### src/rtl/vram_write_arbiter_if.sv
// Request side of the VRAM write arbiter: three packed write requesters
// sharing one valid/ready handshake bundle.
interface vram_write_arbiter_if #(
    parameter int ADDR_W = 13,
    parameter int DATA_W = 16
);
    logic [2:0]          req_valid;
    logic [3*ADDR_W-1:0] req_addr;
    logic [3*DATA_W-1:0] req_data;
    logic [2:0]          req_ready;

    modport master (output req_valid, output req_addr, output req_data, input req_ready);
    modport slave  (input req_valid, input req_addr, input req_data, output req_ready);
endinterface

### src/rtl/vram_write_arbiter.sv
// Round-robin arbiter sharing the text-mode VRAM write port between the board
// loader, the UART console and the UI overlay, with bursts capped at BURST_MAX.
module vram_write_arbiter #(
    parameter int ADDR_W     = 13,
    parameter int DATA_W     = 16,
    parameter int VRAM_DEPTH = 4096,
    parameter int BURST_MAX  = 32
) (
    input  logic                  clk,
    input  logic                  rst,
    input  logic                  pause,
    vram_write_arbiter_if.slave   req,
    output logic [ADDR_W-1:0]     waddr,
    output logic [DATA_W-1:0]     wdata,
    output logic                  wr,
    output logic [1:0]            grant_id,
    output logic [7:0]            drop_count,
    output logic                  busy
);

    localparam int BEAT_W = $clog2(BURST_MAX) + 1;
    localparam logic [BEAT_W-1:0] LAST_BEAT = BEAT_W'(BURST_MAX - 1);
    localparam logic [ADDR_W:0]   DEPTH_L   = (ADDR_W + 1)'(VRAM_DEPTH);

    typedef enum logic {IDLE, GRANT} state_t;

    state_t              state_q, state_d;
    logic [1:0]          owner_q, owner_d;
    logic [1:0]          rrPtr_q, rrPtr_d;
    logic [BEAT_W-1:0]   beatCnt_q, beatCnt_d;
    logic                wr_q, wr_d;
    logic [ADDR_W-1:0]   waddr_q, waddr_d;
    logic [DATA_W-1:0]   wdata_q, wdata_d;
    logic [7:0]          dropCount_q, dropCount_d;

    logic [ADDR_W-1:0]   ownerAddr;
    logic [DATA_W-1:0]   ownerData;
    logic                ownerValid;
    logic [2:0]          reqReady;
    logic [3:0]          validExt;
    logic [1:0]          cand1, cand2, pick;
    logic                xfer, inRange;

    function automatic logic [1:0] nextIdx(input logic [1:0] i);
        return (i == 2'd2) ? 2'd0 : i + 2'd1;
    endfunction

    // Owner mux; ready is decoded only from registered state so it never depends on valid.
    always_comb begin
        ownerAddr  = '0;
        ownerData  = '0;
        ownerValid = 1'b0;
        reqReady   = '0;
        case (owner_q)
            2'd0: begin
                ownerAddr  = req.req_addr[0 +: ADDR_W];
                ownerData  = req.req_data[0 +: DATA_W];
                ownerValid = req.req_valid[0];
                reqReady   = 3'b001;
            end
            2'd1: begin
                ownerAddr  = req.req_addr[ADDR_W +: ADDR_W];
                ownerData  = req.req_data[DATA_W +: DATA_W];
                ownerValid = req.req_valid[1];
                reqReady   = 3'b010;
            end
            2'd2: begin
                ownerAddr  = req.req_addr[2*ADDR_W +: ADDR_W];
                ownerData  = req.req_data[2*DATA_W +: DATA_W];
                ownerValid = req.req_valid[2];
                reqReady   = 3'b100;
            end
            default: ;
        endcase
        if (state_q != GRANT || pause) begin
            reqReady = '0;
        end
    end

    assign xfer     = (state_q == GRANT) && !pause && ownerValid;
    assign inRange  = {1'b0, ownerAddr} < DEPTH_L;
    assign validExt = {1'b0, req.req_valid};
    assign cand1    = nextIdx(rrPtr_q);
    assign cand2    = nextIdx(cand1);
    assign pick     = validExt[rrPtr_q] ? rrPtr_q : (validExt[cand1] ? cand1 : cand2);

    always_comb begin
        state_d   = state_q;
        owner_d   = owner_q;
        rrPtr_d   = rrPtr_q;
        beatCnt_d = beatCnt_q;
        case (state_q)
            IDLE: begin
                if (!pause && (|req.req_valid)) begin
                    state_d   = GRANT;
                    owner_d   = pick;
                    beatCnt_d = '0;
                end
            end
            GRANT: begin
                if (!pause) begin
                    if (ownerValid) begin
                        beatCnt_d = beatCnt_q + BEAT_W'(1);
                        if (beatCnt_q == LAST_BEAT) begin
                            state_d = IDLE;
                            rrPtr_d = nextIdx(owner_q);
                        end
                    end else begin
                        state_d = IDLE;
                        rrPtr_d = nextIdx(owner_q);
                    end
                end
            end
            default: state_d = IDLE;
        endcase
    end

    // Out-of-range beats are still consumed so the requester advances, but only counted.
    always_comb begin
        wr_d        = xfer && inRange;
        waddr_d     = waddr_q;
        wdata_d     = wdata_q;
        dropCount_d = dropCount_q;
        if (xfer && inRange) begin
            waddr_d = ownerAddr;
            wdata_d = ownerData;
        end
        if (xfer && !inRange && dropCount_q != 8'hFF) begin
            dropCount_d = dropCount_q + 8'd1;
        end
    end

    always_ff @(posedge clk) begin
        if (rst) begin
            state_q     <= IDLE;
            owner_q     <= '0;
            rrPtr_q     <= '0;
            beatCnt_q   <= '0;
            wr_q        <= 1'b0;
            waddr_q     <= '0;
            wdata_q     <= '0;
            dropCount_q <= '0;
        end else begin
            state_q     <= state_d;
            owner_q     <= owner_d;
            rrPtr_q     <= rrPtr_d;
            beatCnt_q   <= beatCnt_d;
            wr_q        <= wr_d;
            waddr_q     <= waddr_d;
            wdata_q     <= wdata_d;
            dropCount_q <= dropCount_d;
        end
    end

    assign req.req_ready = reqReady;
    assign waddr         = waddr_q;
    assign wdata         = wdata_q;
    assign wr            = wr_q;
    assign grant_id      = (state_q == GRANT) ? owner_q : 2'd3;
    assign drop_count    = dropCount_q;
    assign busy          = (state_q == GRANT);

endmodule

### src/flat_wrapper.sv
// flat-port wrapper written by rule: the top's interface ports become plain ports
module vram_write_arbiter_flat 
#(
    parameter int ADDR_W     = 13,
    parameter int DATA_W     = 16,
    parameter int VRAM_DEPTH = 4096,
    parameter int BURST_MAX  = 32
)
  (clk, rst, pause, waddr, wdata, wr, grant_id, drop_count, busy, req_req_valid, req_req_addr, req_req_data, req_req_ready);
  vram_write_arbiter_if #(.ADDR_W(ADDR_W), .DATA_W(DATA_W)) req_i ();
  input  logic clk;
  input  logic rst;
  input  logic pause;
  output logic [ADDR_W-1:0] waddr;
  output logic [DATA_W-1:0] wdata;
  output logic wr;
  output logic [1:0] grant_id;
  output logic [7:0] drop_count;
  output logic busy;
  input wire logic [$bits(req_i.req_valid)-1:0] req_req_valid;
  input wire logic [$bits(req_i.req_addr)-1:0] req_req_addr;
  input wire logic [$bits(req_i.req_data)-1:0] req_req_data;
  output wire logic [$bits(req_i.req_ready)-1:0] req_req_ready;
  assign req_i.req_valid = req_req_valid;
  assign req_i.req_addr = req_req_addr;
  assign req_i.req_data = req_req_data;
  assign req_req_ready = req_i.req_ready;
  vram_write_arbiter #(.ADDR_W(ADDR_W), .DATA_W(DATA_W), .VRAM_DEPTH(VRAM_DEPTH), .BURST_MAX(BURST_MAX)) u_core (.clk(clk), .rst(rst), .pause(pause), .req(req_i), .waddr(waddr), .wdata(wdata), .wr(wr), .grant_id(grant_id), .drop_count(drop_count), .busy(busy));
endmodule
### config.mk
export PLATFORM = ihp-sg13g2
export DESIGN_NAME = vram_write_arbiter_flat
export DESIGN_NICKNAME = d
export VERILOG_FILES = /design/src/rtl/vram_write_arbiter_if.sv /design/src/rtl/vram_write_arbiter.sv /design/src/flat_wrapper.sv
export SDC_FILE = /design/constraint.sdc
export NUM_CORES = 1
export LEC_CHECK = 0
export BUFFER_PORTS_ARGS = -buffer_cell sg13g2_buf_2
export CAP_MARGIN = 25
export CORE_MARGIN = 20
export CORE_UTILIZATION = 29
export DETAILED_ROUTE_END_ITERATION = 7
export GPL_TIMING_DRIVEN = 0
export PLACE_DENSITY = 0.57
export SYNTH_ARGS = -nofsm -noshare
export SYNTH_HDL_FRONTEND = slang
export SYNTH_SLANG_ARGS = --single-unit
export TNS_END_PERCENT = 5
### constraint.sdc
create_clock -name clk -period 2.65 [get_ports clk]
set_input_delay 0.265 -clock clk [delete_from_list [all_inputs] [get_ports clk]]
set_output_delay 0.265 -clock clk [all_outputs]
set_load 0.005 [all_outputs]
==> results of run 1 <==
## cell families (layout without fill, tap and decap cells)
family,after synthesis,count (layout),synth area share [%]
simple gates,150,150,27.89
compound gates,50,50,9.459
flops,49,49,42.95
mux,35,35,11.39
buf+inv,34,208,7.402
xor+xnor,3,3,0.7791
other cells,1,49,0.1299
## layer usage
layer	part of all wire (%)	up-vias	global-route usage [%]
Metal5	0	-	0
Metal4	1.5	0	0.1576
Metal3	47	41	10.26
Metal2	51	1324	15.41
Metal1	-	1585	-
## state kept, by name, indices dropped and copies added (netlist names)
| signal | cells |
|---|---|
| u_core.wdata | 16 |
| u_core.waddr | 13 |
| u_core.drop_count | 8 |
| u_core.beatCnt_q | 6 |
| u_core.owner_q | 2 |
| u_core.rrPtr_q | 2 |
| u_core.busy | 1 |
| u_core.wr | 1 |
## worst paths after layout
check,from,to,slack [ns],depth (start not counted)
setup / recovery,u_core.owner_q[1],req_req_ready[2],0.65,7
hold / removal,pause,u_core.busy,0.27,4
setup reg to reg,u_core.owner_q[0],u_core.wr,0.76,10
hold reg to reg,u_core.waddr[12],u_core.waddr[12],0.29,2
## through the flow
| step | util, % | std cells |
|---|---|---|
| 2_1_floorplan | - | 370 |
| 5_1_grt | 39.86 | 544 |
| 3_3_place_gp | 38.08 | 505 |
| 6_report | 39.86 | 544 |
| 4_1_cts | 39.86 | 544 |
| 3_5_place_dp | 38.97 | 528 |
## synth_stat cells (all sizes together)
library cell,instances
nand3,9
nand2b,2
and3,3
nor3,41
tiehi,1
a221oi,3
nand4,6
inv,10
nor2b,8
mux2,35
a21oi,12
o21ai,5
dfrbpq,49
buf,24
and4,5
nor2,41
xor2,3
nand2,3
and2,32
a22oi,30
## worst max-delay path, stage by stage (launching register included)
cell,delay [ns]
dfrbpq_1,0.26
nor2b_1,0.24
buf_1,0.17
buf_1,0.20
buf_1,0.16
buf_1,0.22
and2_1,0.16
buf_2,0.08
## power breakdown
part	internal [mW]	switching [mW]
clock	0.133	0.183
sequential	1.02	0.00764
combinational	0.109	0.0998
total	1.26	0.290
## cell type report
cell class	count	area (um2)	share of cell area [%]
inverters	10	54.43	0.7259
flip-flops and latches	49	2400	32.01
clock inverters	7	38.10	0.5081
clock buffers	9	130.6	1.742
multi-input cells	238	2769	36.92
plain buffers	24	359.3	4.791
tie cells	49	355.6	4.742
repair buffers	158	1392	18.56
==> reports/metrics.csv, run 1 <==
metric;value;unit
post-CTS setup buffers;0;
final setup vio count;0;
CP endpoint kind;output port;
WL Metal2;7829;um
vias per cell;5.423;
DIE WIDTH;178.8;um
maximum VDD drop;0.002584;V
max-fanout violation count;0;
commonest non-fill, non-tap cell in the layout;buf_2;
Max Root-Sink Buffers;2;
relative slew slack;82.89;%
core box area;0.01881;mm2
RePlAce Congestion;0.5081;
total power;1.553;mW
worst hold path class;input pin to flip-flop;
DRC viols;0;
Total Neg Setup Slack;0;ns
Initial Util;29.72;%
first-pass detailed-route iteration total;4;
worst setup margin;0.6542;ns
Post-Syn Instances;322;
GRT overflow;0;
Setup CP Type;flip-flop to output port;
gr usage total;6.308;%
fmax;501.0;MHz
Slew @ Worst Pin;0.4289;ns
clk_skew;0.006542;ns
Synth area leaders;dfrbpq_1 (43%), mux2_1 (11%), nor3_2 (6.4%), a22oi_1 (5.8%), and2_1 (5.2%);
post-synth cell types;28;
RSZ-0062 raised after global routing;no;
PortBufs;135;
CTS Buf Count;9;
Seq/Total Area, Yosys;42.95;%
max_cap viols;0;
syn_area_per_cell;17.36;um2
post-synth top area share;42.95;%
antenna violations before repair;0;
Metal3 routed WL;7254;um
worst skew pair latency;0.24;ns
# Taps;0;
Worst Path Required;2.38;ns
detailed placement HPWL;12790;um
WP data arrival;1.73;ns
I/O pin count;137;
wire length per cell;28.16;um
antenna-violating nets left;0;
Cell Pwr Density;207.1;mW/mm2
CTS hold repair buffers;0;
Max FO, Critical Path;8;
largest net degree at the start of global routing;9;
Hold Fails Final Rpt;0;
mapped cell area;0.005590;mm2
share of cells above drive strength 1;36.03;%
status;completed;
Syn-to-layout area delta;34.14;%
Clock Sinks;49;
hold slack;0.2749;ns
Setup crit start kind;flip-flop;
Static Leak;746.6;nW
cts repair resizes;0;
row cnt;36;
DP Area;0.007330;mm2
vias in the first global route;3105;
most frequent cells in the layout;buf_2 (135), dfrbpq_1 (49), tiehi (49);
first-pass GRT wire length;22150;um
Clk pin slew, worst setup/hold paths;0.05;ns
fin area;0.007499;mm2
Final Critical Period;1.996;ns
Root Buffer;buf_4;
Place WS;0.7419;ns
CTS tree;done;
H-Tree Depth;3;
Iter 0 DRT Violations;104;
Synth Warn #;1;
Die H;178.8;um
Die Area;0.03198;mm2
via count;2950;
ANT cells;0;
#FFs+latches synth;49;
period utilisation layout;75.31;%
# fillers;1201;
Metal4 wire length;233;um
max-slew violation count;0;
Total Wirelength;15320;um
final net count;632;
Synth area leader;dfrbpq_1;
No activity file was read; power rests on OpenSTA's default activity.
==> run 2, diff against run 1 <==
--- a/config.mk
+++ b/config.mk
@@ -5,13 +5,14 @@
 export SDC_FILE = /design/constraint.sdc
 export NUM_CORES = 1
 export LEC_CHECK = 0
+export ABC_AREA = 1
 export BUFFER_PORTS_ARGS = -buffer_cell sg13g2_buf_2
 export CAP_MARGIN = 25
 export CORE_MARGIN = 20
 export CORE_UTILIZATION = 29
 export DETAILED_ROUTE_END_ITERATION = 7
 export GPL_TIMING_DRIVEN = 0
-export PLACE_DENSITY = 0.57
+export PLACE_DENSITY = 0.6
 export SYNTH_ARGS = -nofsm -noshare
 export SYNTH_HDL_FRONTEND = slang
 export SYNTH_SLANG_ARGS = --single-unit
==> constraint.sdc (replaced) <==
create_clock -name clk -period 1.72 [get_ports clk]
set_input_delay 0.172 -clock clk [delete_from_list [all_inputs] [get_ports clk]]
set_output_delay 0.172 -clock clk [all_outputs]
set_load 0.005 [all_outputs]
==> run 2 against run 1 <==
Effect of this change:
- global-route usage up 0.50 points
- die area is 5.3% lower
- area after synthesis down 6.8%
==> reports/metrics.csv, run 2 <==
metric;value;unit
syn_area_per_cell;13.32;um2
wire length per cell;24.54;um
Hold Fails Final Rpt;0;
antenna-violating nets left;0;
Die Area;0.03028;mm2
detailed placement HPWL;12710;um
Initial Util;30.36;%
Synth top cells by count;nand2_1 (82), nor2_1 (82), dfrbpq_1 (49);
vias in the first global route;3281;
max-fanout violation count;0;
post-synth cell types;26;
vias per cell;4.974;
Synth area leader;dfrbpq_1;
Non-Filler Instances;609;
CP Buf/Inv Count;5;
status;completed;
number of flip-flops in the largest register;16;
row cnt;34;
Clk pin slew, worst setup/hold paths;0.05;ns
Slew @ Worst Pin;0.2725;ns
max_cap viols;0;
worst skew pair latency;0.24;ns
# Taps;0;
antenna violations before repair;0;
RePlAce Congestion;0.6064;
DRC viols;0;
core box area;0.01715;mm2
CP delay by family, top;buffers and inverters;
CP cell instances;nor2_2 > nand2_1 > nand3_1 > inv_1 > nand2_2 > buf_8 > buf_2 > buf_2 > buf_1 > a21oi_1 > nor2_1;
multi-input logic area;0.002477;mm2
final net count;697;
Cell Pwr Density;337.2;mW/mm2
max-slew violation count;0;
maximum VDD drop;0.002755;V
Reg2Reg Depth;11;
CP endpoint kind;flip-flop;
Max FO, Critical Path;8;
CTS Buf Count;9;
Iter 0 DRT Violations;123;
Worst Path Required;1.84;ns
most frequent cells in the layout;buf_2 (146), nor2_1 (82), nand2_1 (82);
mapped cell area;0.005207;mm2
Total Wirelength;14940;um
share of cells above drive strength 1;27.09;%
RSZ-0062 raised after global routing;no;
Setup CP Type;flip-flop to flip-flop;
# fillers;1124;
largest net degree at the start of global routing;9;
ANT cells;0;
Setup crit start kind;flip-flop;
Max Root-Sink Buffers;2;
Clock Sinks;49;
Reg area;0.002400;mm2
via count;3029;
worst hold start;req_req_valid[0];
PortBufs;135;
#FFs+latches synth;49;
CP Depth;11;
most repeated library cell on the critical path;buf_2;
Die H;174;um
DIE WIDTH;174;um
post-synth top area share;46.10;%
GRT overflow;0;
Total Neg Setup Slack;0;ns
placed cell count;593;
Static Leak;652.4;nW
I/O pin count;137;
Metal4 wire length;228;um
Synth area leaders;dfrbpq_1 (46%), nand2_1 (11%), nor2_1 (11%), nand3_1 (6.4%), nor3_1 (4.4%);
CTS hold repair buffers;0;
Post-Syn Instances;391;
H-Tree Depth;3;
Root Buffer;buf_4;
CP max stage cell;dfrbpq_1;
WP data arrival;1.64;ns
Syn-to-layout area delta;36.24;%
commonest non-fill, non-tap cell in the layout;buf_2;
Hold Path Cell Cnt;4;
first-pass GRT wire length;22820;um
Post-Route Utilization;41.37;%
relative slew slack;89.13;%
fmax;656.9;MHz
Final Critical Period;1.522;ns
Worst path max stage delay;0.28;ns
first-pass detailed-route iteration total;4;
worst hold path class;input pin to flip-flop;
WL Metal2;7564;um
Metal3 routed WL;7149;um
CP Launch Point;u_core.owner_q[1];
top_reg_cell synth;dfrbpq_1;
final setup vio count;0;
Seq/Total Area, Yosys;46.10;%
Synth Warn #;1;
CTS tree;done;
r2r startpoint;u_core.owner_q[1];
gr usage total;6.803;%
clk_skew;0.006302;ns
period utilisation layout;88.51;%
run 2: kinds of logic after synthesis:
family,count (synthesis),synth area share [%]
and+or+nand+nor,253,39.02
DFF,49,46.10
buffers and inverters,46,6.202
AOI/OAI and AO/OA,40,7.978
xor gates and xnor gates,2,0.5575
other,1,0.1394
run 2: worst paths after layout:
| kind | end | slack [ns] |
|---|---|---|
| max | u_core.wdata[6] | 0.20 |
| min reg2reg | u_core.waddr[12] | 0.29 |
| max reg2reg | u_core.wdata[6] | 0.20 |
| min | u_core.owner_q[0] | 0.20 |
run 2: power breakdown:
part | switching (mW) | total (mW) | internal, mW
registers | 0.0156 | 1.59 | 1.58
clock network | 0.262 | 0.468 | 0.205
logic | 0.184 | 0.333 | 0.149
total | 0.462 | 2.39 | 1.93
run 2: through the flow:
stage | hold slack [ns] | setup slack (ns) | power, mW | instance area [um2]
2_1_floorplan | 0.2623 | 0.6881 | 1.779 | 5556
3_3_place_gp | 0.2741 | 0.4328 | 1.924 | 6780
3_5_place_dp | 0.2760 | 0.1164 | 1.949 | 6918
4_1_cts | 0.1933 | 0.08948 | 2.418 | 7087
5_1_grt | 0.1936 | 0.03518 | 2.505 | 7094
6_report | 0.2049 | 0.1976 | 2.392 | 7094
run 2: worst min-delay path, cell delays in order:
cell and delay [ns]:
buf_2 0.07, o21ai_1 0.07, nand4_1 0.05, o21ai_1 0.04
run 2: timing repair:
item	in CTS	in global routing
setup endpoints to repair	0	13
setup buffers	0	0
resized for setup	0	4
run 2: per-layer routing:
metal	global-route usage (%)	vias up	share of wire (%)
Metal5	0	-	0
Metal3	11.58	41	48
Metal2	16.11	1293	51
Metal4	0	0	1.5
Metal1	-	1695	-
run 2: layout make-up:
| type | count | share of cell area, % |
|---|---|---|
| sequential | 49 | 33.84 |
| timing repair buffer | 154 | 19.31 |
| buffer | 19 | 2.455 |
| tie | 49 | 5.013 |
| multi-input combinational | 295 | 34.91 |
| clock inverter | 7 | 0.5371 |
| clock buffer | 9 | 1.841 |
| inverter | 27 | 2.097 |
==> run 3, diff against run 2 <==
--- a/config.mk
+++ b/config.mk
@@ -6,13 +6,13 @@
 export NUM_CORES = 1
 export LEC_CHECK = 0
 export ABC_AREA = 1
-export BUFFER_PORTS_ARGS = -buffer_cell sg13g2_buf_2
 export CAP_MARGIN = 25
 export CORE_MARGIN = 20
 export CORE_UTILIZATION = 29
 export DETAILED_ROUTE_END_ITERATION = 7
+export DONT_BUFFER_PORTS = 1
 export GPL_TIMING_DRIVEN = 0
-export PLACE_DENSITY = 0.6
+export PLACE_DENSITY = 0.51
 export SYNTH_ARGS = -nofsm -noshare
 export SYNTH_HDL_FRONTEND = slang
 export SYNTH_SLANG_ARGS = --single-unit
==> run 3 against run 2 <==
Effect of this change:
- hold slack got worse by 0.099 ns
- die area unchanged
- via count decreased by 14%
- global-route usage decreased by 0.72 points
- critical path type unchanged
- largest cell class unchanged
==> reports/metrics.csv, run 3 (same netlist as run 2, synthesis figures left out) <==
metric;value;unit
status;completed;
gr usage total;6.086;%
I/O pin count;137;
worst hold path class;input pin to flip-flop;
CP max stage cell;dfrbpq_1;
Worst Path Required;1.84;ns
vias in the first global route;2731;
Cell Pwr Density;391.5;mW/mm2
Hold Fails Final Rpt;0;
Metal3 routed WL;6024;um
Non-Filler Instances;476;
max-fanout violation count;0;
Clock Sinks;49;
first-pass GRT wire length;20150;um
CTS hold repair buffers;0;
via count;2595;
Max Root-Sink Buffers;2;
PortBufs;0;
Worst path max stage delay;0.26;ns
Static Leak;709.1;nW
antenna violations before repair;0;
Slew @ Worst Pin;0.2558;ns
Comb power frac;10.2;%
core box area;0.01715;mm2
max-slew violation count;0;
Clock power frac;20.5;%
Clk pin slew, worst setup/hold paths;0.05;ns
Setup CP Type;flip-flop to flip-flop;
Final Critical Period;1.511;ns
row cnt;34;
vias per cell;5.452;
commonest non-fill, non-tap cell in the layout;nand2_1;
H-Tree Depth;3;
relative slew slack;89.80;%
Net Switching;0.4386;mW
r2r startpoint;u_core.owner_q[1];
most frequent cells in the layout;nand2_1 (82), nor2_1 (81), dfrbpq_1 (49), tiehi (49), nand3_1 (37);
Total Wirelength;13520;um
P_int;1.864;mW
ANT cells;0;
antenna-violating nets left;0;
DP Area;0.005694;mm2
CP endpoint kind;flip-flop;
maximum VDD drop;0.002830;V
WL Metal2;7359;um
Root Buffer;buf_4;
final setup vio count;0;
sequential share of power;69.3;%
fmax;662.0;MHz
clk_skew;0.009036;ns
end of the critical path;u_core.wdata[10];
max_cap viols;0;
DIE WIDTH;174;um
Total Neg Setup Slack;0;ns
# fillers;1183;
Syn-to-layout area delta;13.00;%
worst setup margin;0.2095;ns
first-pass detailed-route iteration total;4;
CP Launch Point;u_core.owner_q[1];
share of cells above drive strength 1;6.092;%
Initial Util;30.36;%
placed cell count;458;
Iter 0 DRT Violations;102;
number of flip-flops in the largest register;16;
Setup crit start kind;flip-flop;
CTS tree;done;
Max FO, Critical Path;8;
detailed placement HPWL;11510;um
# Taps;0;
Die Area;0.03028;mm2
period utilisation layout;87.82;%
CP cell instances;nor2_2 > nand2_1 > nand3_1 > inv_1 > nand2_2 > buf_8 > buf_1 > buf_4 > buf_2 > nor2_1 > a21oi_1 > nor2_1;
Place WS;0.08143;ns
most repeated library cell on the critical path;nor2_1;
final net count;564;
switching share of total power;19.04;%
R2R Path End;u_core.wdata[10];
fin area;0.005884;mm2
worst skew pair latency;0.24;ns
total power;2.303;mW
Die H;174;um
RSZ-0062 raised after global routing;no;
largest net degree at the start of global routing;9;
Reg2Reg Depth;12;
GRT overflow;0;
wire length per cell;28.41;um
CTS Buf Count;9;
Metal4 wire length;139;um
register-to-register setup slack;0.21;ns
RePlAce Congestion;0.6242;
DRC viols;0;
WP data arrival;1.63;ns
[run 3: cell types whose count changed in the layout (fill, tap and decap cells not counted), sizes merged]
cell,delta
buf,-133
[run 3: worst min-delay path by stage]
stage,startpoint,end,slack (ns),cells past startpoint
final,req_req_valid[0],u_core.owner_q[0],0.11,3
after detailed placement,u_core.beatCnt_q[2],u_core.beatCnt_q[2],0.28,2
after global placement,u_core.beatCnt_q[1],u_core.beatCnt_q[1],0.28,2
after CTS,req_req_valid[0],u_core.owner_q[0],0.09,3
after global routing,req_req_valid[0],u_core.owner_q[0],0.1,3
after floorplan,u_core.beatCnt_q[2],u_core.beatCnt_q[2],0.26,2
[run 3: metrics by stage]
step	utilization (%)	hold WS [ns]
after floorplan	-	0.2623
after global placement	32.40	0.2804
after detailed placement	33.20	0.2782
after CTS	34.18	0.09362
after global routing	34.31	0.09755
final	34.31	0.1064
[run 3: power by group through the flow]
stage / Clock, mW / Sequential [mW] / Combinational [mW]
after global routing: 0.536 / 1.60 / 0.269
final: 0.473 / 1.60 / 0.234
after global placement: 0 / 1.62 / 0.219
after floorplan: 0 / 1.61 / 0.169
after CTS: 0.497 / 1.60 / 0.235
after detailed placement: 0 / 1.62 / 0.234
[run 3: repair_timing]
item	CTS	global route
setup buffers	0	2
resized for setup	0	3
endpoints found under the setup margin	0	16
[run 3: routing by layer]
layer   vias up  share of wire (%)  track usage (%)
Metal3       31                 45            9.903
Metal4        0                1.0                0
Metal1     1428                  -                -
Metal5        -                  0                0
Metal2     1136                 54            15.01
[run 3: critical path: cells and delay by family (launching register included)]
kind	cells	cell delay [ns]
simple gates	6	0.53
buf+inv	5	0.58
compound gates	1	0.04
flops	1	0.26
[run 3: cell type report]
class | count | area [um2] | area share, %
inverters | 27 | 148.8 | 2.529
plain buffers | 19 | 174.2 | 2.960
clock inverters | 7 | 38.10 | 0.6475
multi-input cells | 295 | 2480 | 42.15
flip-flops and latches | 49 | 2400 | 40.80
clock buffers | 9 | 130.6 | 2.220
repair buffers | 21 | 156.0 | 2.652
tie cells | 49 | 355.6 | 6.044
